### src/rtl/seven_seg_decoder.sv
// Passive read-back decoder for the scanned seven-segment bus: de-glitches each
// scan slot, maps lit glyphs back to nibbles and publishes complete 16-bit frames.
module seven_seg_decoder #(
   parameter int STABLE_CYCLES = 4
) (
   input  logic        clk,
   input  logic        rst,
   input  logic [3:0]  anode_L,
   input  logic [6:0]  seg_L,
   output logic [15:0] value,
   output logic        frame_valid,
   output logic        err
);
   localparam int         NUM_DIGITS = 4;
   localparam logic [7:0] CNT_MAX    = 8'(STABLE_CYCLES);

   typedef struct packed {
      logic [3:0] anode_L;
      logic [6:0] seg_L;
   } sample_t;

   typedef struct packed {
      logic       ok;
      logic [3:0] nib;
   } glyph_t;

   sample_t                          s, s_in;
   logic [7:0]                       cnt;
   logic                             accept;
   logic [NUM_DIGITS-1:0]            sel;
   logic                             blank, one_hot;
   logic [1:0]                       sel_idx;
   glyph_t                           glyph;
   logic                             capture, bad, frame_done;
   logic [NUM_DIGITS-1:0]            seen, seen_nxt;
   logic [NUM_DIGITS-1:0][3:0]       digits, digits_nxt;

   assign s_in = {anode_L, seg_L};

   // Fires once per stable window: only on the cnt step into saturation.
   assign accept = (s_in == s) && (cnt == CNT_MAX - 8'd1);

   assign sel     = ~s.anode_L;
   assign blank   = (sel == '0);
   assign one_hot = !blank && ((sel & (sel - NUM_DIGITS'(1))) == '0);

   always_comb begin
      sel_idx = '0;
      for (int i = 0; i < NUM_DIGITS; i++)
         if (sel[i]) sel_idx = 2'(i);
   end

   // Glyph table is kept active-high g..a; the bus is active low.
   always_comb begin
      glyph = '{ok: 1'b1, nib: 4'h0};
      case (~s.seg_L)
         7'h3F: glyph.nib = 4'h0;
         7'h06: glyph.nib = 4'h1;
         7'h5B: glyph.nib = 4'h2;
         7'h4F: glyph.nib = 4'h3;
         7'h66: glyph.nib = 4'h4;
         7'h6D: glyph.nib = 4'h5;
         7'h7D: glyph.nib = 4'h6;
         7'h07: glyph.nib = 4'h7;
         7'h7F: glyph.nib = 4'h8;
         7'h6F: glyph.nib = 4'h9;
         7'h77: glyph.nib = 4'hA;
         7'h7C: glyph.nib = 4'hB;
         7'h39: glyph.nib = 4'hC;
         7'h5E: glyph.nib = 4'hD;
         7'h79: glyph.nib = 4'hE;
         7'h71: glyph.nib = 4'hF;
         default: glyph.ok = 1'b0;
      endcase
   end

   assign capture = accept && one_hot && glyph.ok;
   assign bad     = accept && !blank && !capture;

   always_comb begin
      digits_nxt = digits;
      seen_nxt   = seen;
      if (capture) begin
         digits_nxt[sel_idx] = glyph.nib;
         seen_nxt            = seen | sel;
      end
   end

   assign frame_done = capture && (seen_nxt == '1);

   always_ff @(posedge clk or posedge rst) begin
      if (rst) begin
         s           <= '{anode_L: 4'hF, seg_L: 7'h7F};
         cnt         <= '0;
         seen        <= '0;
         digits      <= '0;
         value       <= '0;
         frame_valid <= 1'b0;
         err         <= 1'b0;
      end else begin
         if (s_in != s) begin
            s   <= s_in;
            cnt <= '0;
         end else if (cnt != CNT_MAX) begin
            cnt <= cnt + 8'd1;
         end
         digits      <= digits_nxt;
         seen        <= frame_done ? '0 : seen_nxt;
         if (frame_done) value <= digits_nxt;
         frame_valid <= frame_done;
         err         <= bad;
      end
   end
endmodule

### config.mk
export PLATFORM = asap7
export DESIGN_NAME = seven_seg_decoder
export DESIGN_NICKNAME = d
export VERILOG_FILES = /design/src/rtl/seven_seg_decoder.sv
export SDC_FILE = /design/constraint.sdc
export NUM_CORES = 1
export LEC_CHECK = 0
export BUFFER_PORTS_ARGS = -buffer_cell BUFx2_ASAP7_75t_R
export CORE_MARGIN = 1.5
export CORE_UTILIZATION = 61
export CORNER = TC
export CTS_CLUSTER_DIAMETER = 20
export DETAILED_ROUTE_END_ITERATION = 10
export PLACE_DENSITY = 0.83
export SYNTH_ARGS = -nofsm -noshare
export SYNTH_HDL_FRONTEND = slang
export SYNTH_SLANG_ARGS = --single-unit
export TNS_END_PERCENT = 5
### constraint.sdc
# times in ps, capacitances in fF
create_clock -name clk -period 730 [get_ports clk]
set_clock_uncertainty 5 [all_clocks]
set_input_delay 0 -clock clk [delete_from_list [all_inputs] [get_ports clk]]
set_output_delay 0 -clock clk [all_outputs]
set_load 2 [all_outputs]
# Yosys cells after proc, flatten, opt, wreduce, memory -nomap -nowiden
# Index checks and enable logic that the tools add are counted.
# word_totals
wordCells	67
ff_bits	57
# op_classes
eq_ne	21
bitwise	4
add_sub_neg	2
magnitude_cmp	2
n_reduce_logical	14
n_mux	13
# op_table
cell	n
equality test 7 bit, second input constant	12
one-hot mux 4 bit (15 select lines)	1
bitwise mux 16 bit	1
2-to-1 mux 16 bit	1
2-to-1 mux 8 bit	2
OR reduction 16 bit	1
equality test 7 x 3 -> 1 bit, second input constant	2
equality test 7 x 6 -> 1 bit, second input constant	2
2-to-1 mux 4 bit	3
equality test 11 bit	1
!= test 11 bit	1
adder 8 x 1 -> 8 bit, second input constant	1
demux 4 bit (select 2 bit)	1
equality test 8 x 2 -> 1 bit, second input constant	1
logical AND 1 bit	8
zero test 4 bit	2
!= test 8 x 3 -> 1 bit, second input constant	1
NOT 7 bit	1
bitwise AND 4 bit	1
equality test 4 bit, second input constant	1
2-to-1 mux 2 bit	2
NOT 4 bit	1
bitwise OR 4 bit	1
subtractor 4 x 1 -> 4 bit, second input constant	1
5 further kinds	7

# Depth between registers and ports, before layout
# Gate-level depths: netlist (run 1).
# logic_depth
ltp_word	11
depth_mapped	9

# Worst setup path after synthesis (run 1)
# Ideal clock, no wire load.
# synth_timing
path_kind	register -> register
from	reg s[0] (netlist name)
to	reg value[11]
setup_ps	19.0
stages_incl_launch_ff	9
arrival_time_ps	362.0
synth_period_minus_slack_ps	386.0
path_slack_ps	344.0
path_cell_list	DFFASRHQNx1 -> AND2x4 -> AND2x2 -> OA211x2 -> AOI211x1 -> AO211x2 -> BUFx6f -> OA31x2 -> AO31x2
# synth_via
elab_chain_len	8
elab_cells_between_ends	29
classes_between	eq/ne (18); mux (5); bitwise (1); reduce/logical (5)
# synth_rtl
item	line	rtl
start, declared	27	sample_t s, s_in;
start signal, assigned	93	s <= '{anode_L: 4'hF, seg_L: 7'h7F};
start signal, assigned	102	s <= s_in;
NOT 7 bit	56	case (~s.seg_L)
equality test 7 bit (tied with other cells)	56	
OR reduction 16 bit (no source line)	n/a	
2-to-1 mux 1 bit	56	
logical AND 1 bit	77	assign capture = accept && one_hot && glyph.ok;
2-to-1 mux 4 bit	83	if (capture) begin
equality test 4 bit	89	assign frame_done = capture && (seen_nxt == '1);
logical AND 1 bit	89	
end signal, assigned	109	if (frame_done) value <= digits_nxt;
end, declared	10	output logic [15:0] value,
# Parallel ways exist; a longest one is shown, timed or not.
# A chain may end at the register's enable or synchronous reset.

# Worst setup path in the final report (run 1)
# layout_timing
from	reg s[1] (netlist name)
to	reg value[13]
# The elaborated chain is that of the path after synthesis.

==> metrics.md, run 1 <==
| Metric | Value |
|---|---|
| Critical path class | `reg2reg` |
| Ys Warns | `1` |
| Hold/Removal Path Class | `in2reg` |
| Num CTS Buffers | `9` |
| Die H | `11.99 µm` |
| Pint | `97.69 µW` |
| GRT Total Usage | `0.08019` |
| I/O pin cnt | `31` |
| WP data required | `782 ps` |
| Final hold viol count | `0` |
| Pre-antenna DRT Iters | `4` |
| Max Clk Rate | `1973 MHz` |
| Fraction of layout instances using a drive strength above 1 | `0.4148` |
| Sink Count | `57` |
| Min Clock Period, post-route | `506.9 ps` |
| Largest area contributor in the netlist | `DFFASRHQNx1` |
| # diodes | `0` |
| Sequential share of power | `0.395` |
| CTS Buffer Depth | `2` |
| Die Area | `143.7 µm²` |
| Port bufs | `30` |
| Post-route DRC | `0` |
| Final Cycle Share | `0.6943` |
| Drt initial violations | `91` |
| WL final | `933 µm` |
| Sequential area share after synthesis | `0.4383` |
| LEAKAGE | `42.61 nW` |
| Clk pwr share | `0.452` |
| WL/cell | `1.829 µm` |
| Worst-path clk slew | `34 ps` |
| Slew @ Worst Pin | `179.9 ps` |
| Slew margin rel. | `0.4378` |
| Count of pins over their slew limit | `0` |
| Die W | `11.99 µm` |
| Most frequent cell after synthesis | `DFFASRHQNx1` |
| CP endpoint kind | `register` |
| Main synth FF type | `DFFASRHQNx1` |
| Pwr/cell area | `2524 nW/µm²` |
| Max Cap Viol | `0` |
| Status | `finished clean` |
| Detail Placement HPWL | `627.8 µm` |
| Largest cells by area after synthesis | `DFFASRHQNx1 44%, OA31x2 7.1%, XOR2x2 4.6%` |
| Worst vdd ir | `0.7595 mV` |
| Flop and latch count out of synthesis | `57` |
| Vias in the first global route | `3101` |
| Starting Density | `0.6365` |
| CP startpoint kind | `register` |
| Gp weighted congestion | `0.5196` |
| Core area | `77.45 µm²` |
| P&R area growth vs syn | `19.93%` |
| Synth cell types | `35` |
| Setup_tns | `0 ps` |
| P_sw | `51.52 µW` |
| TritonCTS clock tree | `built` |
| Layout Nets | `454` |
| Root Buffer | `BUFx2` |
| Multi-input logic area | `22.98 µm²` |
| Largest net degree at the start of global routing | `58` |
| Post-synthesis async set-or-reset flop share | `1.000` |
| Worst-Skew Late Latency | `64 ps` |
| Post-synthesis cell count | `316` |
| CTS H-Tree Depth | `3` |
| Final setup viols | `0` |
| First-pass GRT wire length | `1517 µm` |
| FILL cells | `355` |
| Postcts setup bufs | `0` |
| Combinational Power Share | `0.152` |
| DR vias | `3421` |
| Switching Fraction | `0.3452` |
| Post-route ant nets | `0` |
| RSZ-0062 raised after global routing | `no` |
| Hold Slack | `3.601 ps` |
| Commonest cells post-synth | `57 x DFFASRHQNx1, 51 x INVx1, 21 x BUFx2` |
| Arr. time, crit path | `559 ps` |
| Crit path max fanout | `26` |
| Synth Cell Area | `49.30 µm²` |
| Std-Cell Rows | `32` |
| Vias per cell | `6.708` |
| GR Overflow Total | `0` |
| Register area | `21.61 µm²` |
| Average cell area after synthesis | `0.1560 µm²` |
| Top-area cell type share of the netlist area | `0.4383` |
-- flip-flops by register name (all words and copies together) (netlist names) --
name / flops
digits: 16
value: 16
s: 11
cnt: 8
seen: 4
err: 1
frame_valid: 1
-- final timing paths --
kind | start | endpoint | slack [ps] | cells past startpoint
worst max-delay path | s[1] | value[13] | 223 | 7
worst min-delay path | seg_L[1] | s[1] | 4 | 5
worst max register to register | s[1] | value[13] | 223 | 7
worst min register to register | digits[7] | value[7] | 60 | 2
max in group asynchronous | rst | s[6] | 616 | 5
min in group asynchronous | rst | digits[5] | 14 | 5
-- layout by cell type, fill, tap and decap left out --
master / Yosys / routed
AO22x1: 2 / 2
AO31x2: 4 / 4
OA22x2: 2 / 2
OA211x2: 2 / 2
BUFx10: 0 / 2
AO222x2: 1 / 1
OAI21x1: 6 / 6
AOI21x1: 5 / 5
AND2x4: 1 / 1
BUFx3: 4 / 2
AOI211x1: 1 / 1
OR4x1: 5 / 5
NAND3x1: 4 / 4
AND2x2: 10 / 10
INVx2: 0 / 1
AND3x1: 15 / 15
MAJx2: 1 / 1
INVx3: 0 / 2
AO21x1: 17 / 17
AOI22x1: 3 / 3
OR2x2: 3 / 3
INVx5: 0 / 1
TIEHIx1: 1 / 57
OA21x2: 16 / 16
NOR3x2: 1 / 1
AO211x2: 9 / 9
INVx1: 51 / 50
AND5x2: 1 / 1
OR3x1: 14 / 14
NOR2x1: 1 / 1
OA31x2: 16 / 16
AND5x1: 6 / 6
BUFx2: 21 / 95
XOR2x2: 14 / 14
NAND2x1: 6 / 6
AND4x1: 12 / 12
DFFASRHQNx1: 57 / 57
BUFx8: 0 / 1
-- logic make-up after synthesis --
group           Yosys count  share of synthesized area
buf+inv                  80                    0.09465
xor+xnor                 14                    0.04555
other cells               1                  0.0008873
simple gates             79                     0.1642
fa+ha+maj                 1                   0.002662
compound gates           84                     0.2538
flops                    57                     0.4383
-- layer usage --
| metal | global-route usage | wire length (µm) | vias to the layer above | part of all wire |
|---|---|---|---|---|
| M3 | 0.1730 | 506 | 220 | 0.54 |
| M2 | 0.1684 | 315 | 1897 | 0.34 |
| M7 | 0 | 0 | - | 0 |
| M4 | 0.02568 | 88 | 26 | 0.094 |
| M1 | - | - | 1278 | - |
| M5 | 0.02139 | 21 | 0 | 0.023 |
| M6 | 0 | 0 | 0 | 0 |
-- area by class of cell --
class	instances	area share
inverters	51	0.03798
well taps	64	0.03157
tie cells	57	0.04217
clock buffers	13	0.02219
multi-input cells	178	0.3887
flip-flops and latches	57	0.3655
clock inverters	3	0.004192
repair buffers	87	0.1078
-- critical path: stages, from the launching register on --
cell and delay, ps:
DFFASRHQNx1 94, INVx1 34, AND5x1 40, AOI22x1 17, AND4x1 90, AO211x2 107
NOR3x2 64, AO21x1 37
-- power by group through the flow --
stage,clock [mW],combinational [mW],sequential [mW]
6_report,0.0675,0.0228,0.0590
5_1_grt,0.0709,0.0238,0.0591
4_1_cts,0.0675,0.0221,0.0589
3_5_place_dp,0,0.0173,0.0609
3_3_place_gp,0,0.0171,0.0608
2_1_floorplan,0,0.0181,0.0590
-- stage by stage --
stage	cell area (µm²)	utilization	instances	setup WS, ps	power, mW
floorplan	51.74	-	372	344.0	0.07714
global placement	53.55	0.6915	439	250.7	0.07788
detailed placement	53.55	0.6915	439	239.7	0.07819
CTS	59.12	0.7634	510	233.3	0.1485
global route	59.12	0.7634	510	206.6	0.1538
finish	59.12	0.7634	510	223.1	0.1493
-- repair_timing --
| item | in CTS | in global routing |
|---|---|---|
| hold buffers | 55 | 0 |
| gates resized for setup | 0 | 0 |
| hold endpoints to repair | 57 | 0 |
Power figures use the tool's default switching activity.
==> run 2: changes to the inputs <==
--- a/config.mk
+++ b/config.mk
@@ -7,11 +7,11 @@
 export LEC_CHECK = 0
 export BUFFER_PORTS_ARGS = -buffer_cell BUFx2_ASAP7_75t_R
 export CORE_MARGIN = 1.5
-export CORE_UTILIZATION = 61
+export CORE_UTILIZATION = 54
 export CORNER = TC
 export CTS_CLUSTER_DIAMETER = 20
 export DETAILED_ROUTE_END_ITERATION = 10
-export PLACE_DENSITY = 0.83
+export PLACE_DENSITY = 0.78
 export SYNTH_ARGS = -nofsm -noshare
 export SYNTH_HDL_FRONTEND = slang
 export SYNTH_SLANG_ARGS = --single-unit
==> constraint.sdc (replaced) <==
# times in ps, capacitances in fF
create_clock -name clk -period 424 [get_ports clk]
set_clock_uncertainty 5 [all_clocks]
set_input_delay 0 -clock clk [delete_from_list [all_inputs] [get_ports clk]]
set_output_delay 0 -clock clk [all_outputs]
set_load 2 [all_outputs]
==> metrics.md, run 2 (synthesis results as in run 1) <==
| Metric | Value |
|---|---|
| Port bufs | `30` |
| Root Buffer | `BUFx2` |
| Worst path top cell family by delay | `simple AND/OR/NAND/NOR gates` |
| Fraction of layout instances using a drive strength above 1 | `0.4251` |
| Worst vdd ir | `1.803 mV` |
| Min Clock Period, post-route | `390.8 ps` |
| GRT Total Usage | `0.07038` |
| Gp weighted congestion | `0.5229` |
| CTS Buffer Depth | `2` |
| Buf/Inv on CP | `1` |
| Worst r2r src | `s[1]` |
| Core area | `87.25 µm²` |
| Arr. time, crit path | `443 ps` |
| Num CTS Buffers | `9` |
| HP Start | `seg_L[1]` |
| Slew margin rel. | `0.5384` |
| CP endpoint kind | `register` |
| Pint | `183.5 µW` |
| WL final | `900 µm` |
| RSZ-0062 raised after global routing | `no` |
| Die H | `12.55 µm` |
| R2r setup slk | `33 ps` |
| Starting Density | `0.5650` |
| Pwr/cell area | `4539 nW/µm²` |
| Layout Utilization | `0.6893` |
| Critical path's slowest cell | `DFFASRHQNx1` |
| Setup_tns | `0 ps` |
| Worst-Skew Late Latency | `63 ps` |
| Drt initial violations | `75` |
| Final setup viols | `0` |
| Most frequent cells in the layout | `96 x BUFx2, 57 x DFFASRHQNx1, 57 x TIEHIx1, 50 x INVx1, 17 x AO21x1` |
| Max Cap Viol | `0` |
| Worst-case reg-to-reg path depth | `8` |
| DR vias | `3375` |
| Area post-placement | `54.19 µm²` |
| CP startpoint kind | `register` |
| Hold/Removal Path Class | `in2reg` |
| Die Area | `157.6 µm²` |
| Sink Count | `57` |
| Sequential share of power | `0.368` |
| Pre-CTS setup slack | `39.20 ps` |
| Worst-path clk slew | `30 ps` |
| Cts repair resizes | `0` |
| Clk pwr share | `0.481` |
| Vias per cell | `6.466` |
| Worst path max stage delay | `93 ps` |
| Slew @ Worst Pin | `147.7 ps` |
| P_sw | `89.50 µW` |
| WP data required | `477 ps` |
| Detail Placement HPWL | `611.5 µm` |
| Post-route DRC | `0` |
| Status | `finished clean` |
| Pre-antenna DRT Iters | `4` |
| Final Cycle Share | `0.9218` |
| Commonest non-fill, non-tap cell in the layout | `BUFx2` |
| Post-route ant nets | `0` |
| Switching Fraction | `0.3278` |
| Pwr Total | `273.0 µW` |
| PnR worst setup slack | `33.17 ps` |
| Layout Nets | `462` |
| Hold EP | `s[1]` |
| Count of pins over their slew limit | `0` |
| Std-Cell Rows | `34` |
| R2r endpoint | `value[11]` |
| Design area | `60.14 µm²` |
| Largest registers | `digits (16), value (16), s (11)` |
| First-pass GRT wire length | `1498 µm` |
| CTS H-Tree Depth | `3` |
| CTS Hold Bufs | `57` |
| Combinational Power Share | `0.151` |
| Worst path cell trace | `XOR2x2 > AND4x1 > AND5x2 > NAND2x1 > AO211x2 > BUFx3 > OR3x1 > AO31x2` |
| Vias in the first global route | `3121` |
| P&R area growth vs syn | `22.01%` |
| WL/cell | `1.724 µm` |
| Hold path depth | `5` |
| Max Clk Rate | `2559 MHz` |
| Critical path class | `reg2reg` |
| I/O pin cnt | `31` |
| # diodes | `0` |
| Postcts setup bufs | `0` |
| Final hold viol count | `0` |
| Largest net degree at the start of global routing | `47` |
| Die W | `12.55 µm` |
| TritonCTS clock tree | `built` |
| LEAKAGE | `44.06 nW` |
| GR Overflow Total | `0` |
| Crit path max fanout | `15` |
## run 2: how the worst max path moves through the flow
stage | end | cells past startpoint | from
floorplan | value[11] | 8 | s[0]
global placement | value[11] | 8 | s[1]
detailed placement | value[15] | 8 | s[1]
CTS | value[11] | 8 | s[1]
global route | value[15] | 8 | s[1]
finish | value[11] | 8 | s[1]
## run 2: layout make-up
| class | instances | area (µm²) |
|---|---|---|
| fill | 433 | 27.10 |
| timing repair buffer | 95 | 7.042 |
| clock inverter | 2 | 0.1750 |
| inverter | 51 | 2.245 |
| multi-input combinational | 178 | 22.98 |
| sequential | 57 | 21.61 |
| clock buffer | 14 | 1.618 |
| tie | 57 | 2.493 |
| tap | 68 | 1.983 |
## run 2: metal layers
metal / routed length [µm] / share of wire / vias to the layer above / track usage
M7: 0 / 0 / - / 0
M2: 338 / 0.38 / 1880 / 0.1561
M5: 29 / 0.032 / 0 / 0.02370
M1: - / - / 1294 / -
M6: 0 / 0 / 0 / 0
M3: 468 / 0.52 / 166 / 0.1454
M4: 64 / 0.071 / 35 / 0.01718
## run 2: through the flow
stage | cells | hold slack (ps)
6_report | 522 | 6.788
5_1_grt | 522 | 4.095
4_1_cts | 522 | 3.776
3_5_place_dp | 449 | 2.507
3_3_place_gp | 449 | 2.302
2_1_floorplan | 372 | 0.2911
## run 2: tightest hold or removal path, stage by stage
cell	delay (ps)
BUFx2	15
BUFx2	17
BUFx2	17
BUFx2	22
BUFx2	20
## run 2: power groups by stage
stage          Sequential, mW  Combinational (mW)  Clock (mW)
6_report                0.100              0.0413       0.131
5_1_grt                 0.101              0.0433       0.136
4_1_cts                 0.100              0.0405       0.131
3_5_place_dp            0.104              0.0319           0
3_3_place_gp            0.104              0.0316           0
2_1_floorplan           0.102              0.0312           0
==> run 3: changes to the inputs <==
--- a/config.mk
+++ b/config.mk
@@ -6,12 +6,14 @@
 export NUM_CORES = 1
 export LEC_CHECK = 0
 export BUFFER_PORTS_ARGS = -buffer_cell BUFx2_ASAP7_75t_R
+export CELL_PAD_IN_SITES_DETAIL_PLACEMENT = 1
+export CELL_PAD_IN_SITES_GLOBAL_PLACEMENT = 1
 export CORE_MARGIN = 1.5
-export CORE_UTILIZATION = 54
+export CORE_UTILIZATION = 45
 export CORNER = TC
 export CTS_CLUSTER_DIAMETER = 20
 export DETAILED_ROUTE_END_ITERATION = 10
-export PLACE_DENSITY = 0.78
+export PLACE_DENSITY_LB_ADDON = 0.1
 export SYNTH_ARGS = -nofsm -noshare
 export SYNTH_HDL_FRONTEND = slang
 export SYNTH_SLANG_ARGS = --single-unit
==> metrics.md, run 3 (synthesis results as in run 1) <==
| Metric | Value |
|---|---|
| Status | `finished clean` |
| Starting Density | `0.4610` |
| Layout Nets | `465` |
| RSZ-0062 raised after global routing | `no` |
| Detail Placement HPWL | `688 µm` |
| # diodes | `0` |
| Final setup viols | `0` |
| Final Cycle Share | `0.9463` |
| Crit path max fanout | `15` |
| Core area | `106.9 µm²` |
| Worst-path clk slew | `31 ps` |
| Die Area | `181.3 µm²` |
| R2r setup slk | `23 ps` |
| CTS H-Tree Depth | `3` |
| Pint | `171.3 µW` |
| Die W | `13.47 µm` |
| I/O pin cnt | `31` |
| Non-Filler Instances | `533` |
| Largest net degree at the start of global routing | `39` |
| Fraction of layout instances using a drive strength above 1 | `0.4289` |
| Gp weighted congestion | `0.5398` |
| Pwr Total | `257.7 µW` |
| Slew @ Worst Pin | `123.1 ps` |
| Root Buffer | `BUFx2` |
| Final hold viol count | `0` |
| Drt initial violations | `59` |
| Switching Fraction | `0.3348` |
| CTS Buffer Depth | `2` |
| First-pass GRT wire length | `1688 µm` |
| GR Overflow Total | `0` |
| Die H | `13.47 µm` |
| Clk pwr share | `0.446` |
| Most frequent cells in the layout | `100 x BUFx2, 57 x DFFASRHQNx1, 57 x TIEHIx1, 50 x INVx1, 17 x AO21x1` |
| Worst-Skew Late Latency | `62 ps` |
| WL final | `1029 µm` |
| Count of pins over their slew limit | `0` |
| Worst path cell trace | `INVx1 > AND5x1 > AOI22x1 > AND4x1 > AO211x2 > BUFx3 > OA31x2 > AO21x1` |
| Max Clk Rate | `2492 MHz` |
| P&R area growth vs syn | `22.45%` |
| DR vias | `3411` |
| Pwr/cell area | `4269 nW/µm²` |
| Sequential share of power | `0.391` |
| WP data required | `462 ps` |
| LEAKAGE | `44.07 nW` |
| TritonCTS clock tree | `built` |
| Post-route DRC | `0` |
| Largest registers | `digits (16), value (16), s (11)` |
| Worst path max stage delay | `93 ps` |
| CP endpoint kind | `register` |
| Hold/Removal Path Class | `in2reg` |
| Setup_tns | `0 ps` |
| Max Cap Viol | `0` |
| Sink Count | `57` |
| Slew margin rel. | `0.6154` |
| Port bufs | `30` |
| Critical path class | `reg2reg` |
| Arr. time, crit path | `439 ps` |
| Pre-antenna DRT Iters | `2` |
| Vias per cell | `6.400` |
| Worst vdd ir | `1.713 mV` |
| Placed insts | `459` |
| Num CTS Buffers | `9` |
| Combinational Power Share | `0.163` |
| Post-route ant nets | `0` |
| Min Clock Period, post-route | `401.2 ps` |
| GRT Total Usage | `0.07300` |
| Std-Cell Rows | `38` |
| Vias in the first global route | `3410` |
| Commonest non-fill, non-tap cell in the layout | `BUFx2` |
| P_sw | `86.27 µW` |
| WL/cell | `1.931 µm` |
| CP startpoint kind | `register` |
| Critical path's slowest cell | `DFFASRHQNx1` |
-- run 3: cell count changes in the layout (fill, tap and decap cells not counted) --
cell | before | now
BUFx2 | 96 | 100
BUFx3 | 8 | 10
BUFx10 | 3 | 2
BUFx8 | 2 | 1
INVx5 | 1 | 0
-- run 3: stage by stage --
stage	cell area [µm²]	util	hold WS, ps	setup WS (ps)
2_1_floorplan	51.74	-	0.2911	37.97
3_5_place_dp	54.60	0.5106	2.519	32.58
3_3_place_gp	54.60	0.5106	2.272	39.63
6_report	60.36	0.5645	8.316	22.77
5_1_grt	60.36	0.5645	3.555	9.525
4_1_cts	60.29	0.5638	2.476	26.98
-- run 3: final timing paths --
kind                            depth (start not counted)        from        to
worst max register to register                          8        s[1]  value[1]
min in group asynchronous                               6         rst    cnt[2]
worst min-delay path                                    5  anode_L[3]     s[10]
max in group asynchronous                               6         rst      s[4]
worst min register to register                          2   digits[7]  value[7]
worst max-delay path                                    8        s[1]  value[1]
-- run 3: power by group through the flow --
stage	sequential (mW)	clock, mW	combinational, mW
2_1_floorplan	0.102	0	0.0312
3_3_place_gp	0.104	0	0.0319
3_5_place_dp	0.104	0	0.0321
4_1_cts	0.101	0.116	0.0408
5_1_grt	0.101	0.122	0.0441
6_report	0.101	0.115	0.0419
-- run 3: final cells by class --
type / count / area (µm²)
tie cells: 57 / 2.493
repair buffers: 98 / 7.290
multi-input cells: 178 / 22.98
clock buffers: 15 / 1.458
flip-flops and latches: 57 / 21.61
well taps: 76 / 2.216
fillers: 755 / 46.57
clock inverters: 1 / 0.07290
inverters: 51 / 2.245
-- run 3: routing by layer --
metal / wire length (µm) / global-route usage / share of wire / vias up
M4: 57 / 0.01662 / 0.055 / 27
M1: - / - / - / 1300
M2: 399 / 0.1545 / 0.39 / 1947
M6: 0 / 0 / 0 / 0
M5: 32 / 0.02785 / 0.031 / 0
M7: 0 / 0 / 0 / -
M3: 541 / 0.1556 / 0.53 / 137
-- run 3: worst max-delay path: cells and delay by family, from the launching register on --
family / cells / cell delay (ps)
buf+inv: 2 / 75
compound gates: 4 / 127
flops: 1 / 93
simple gates: 2 / 77
-- run 3: what timing repair did --
| action | in CTS | in global routing |
|---|---|---|
| endpoints found under the hold margin | 30 | 1 |
| resized for setup | 0 | 0 |
| hold buffers | 57 | 1 |
| endpoints found under the setup margin | 0 | 0 |
| setup buffers | 0 | 0 |
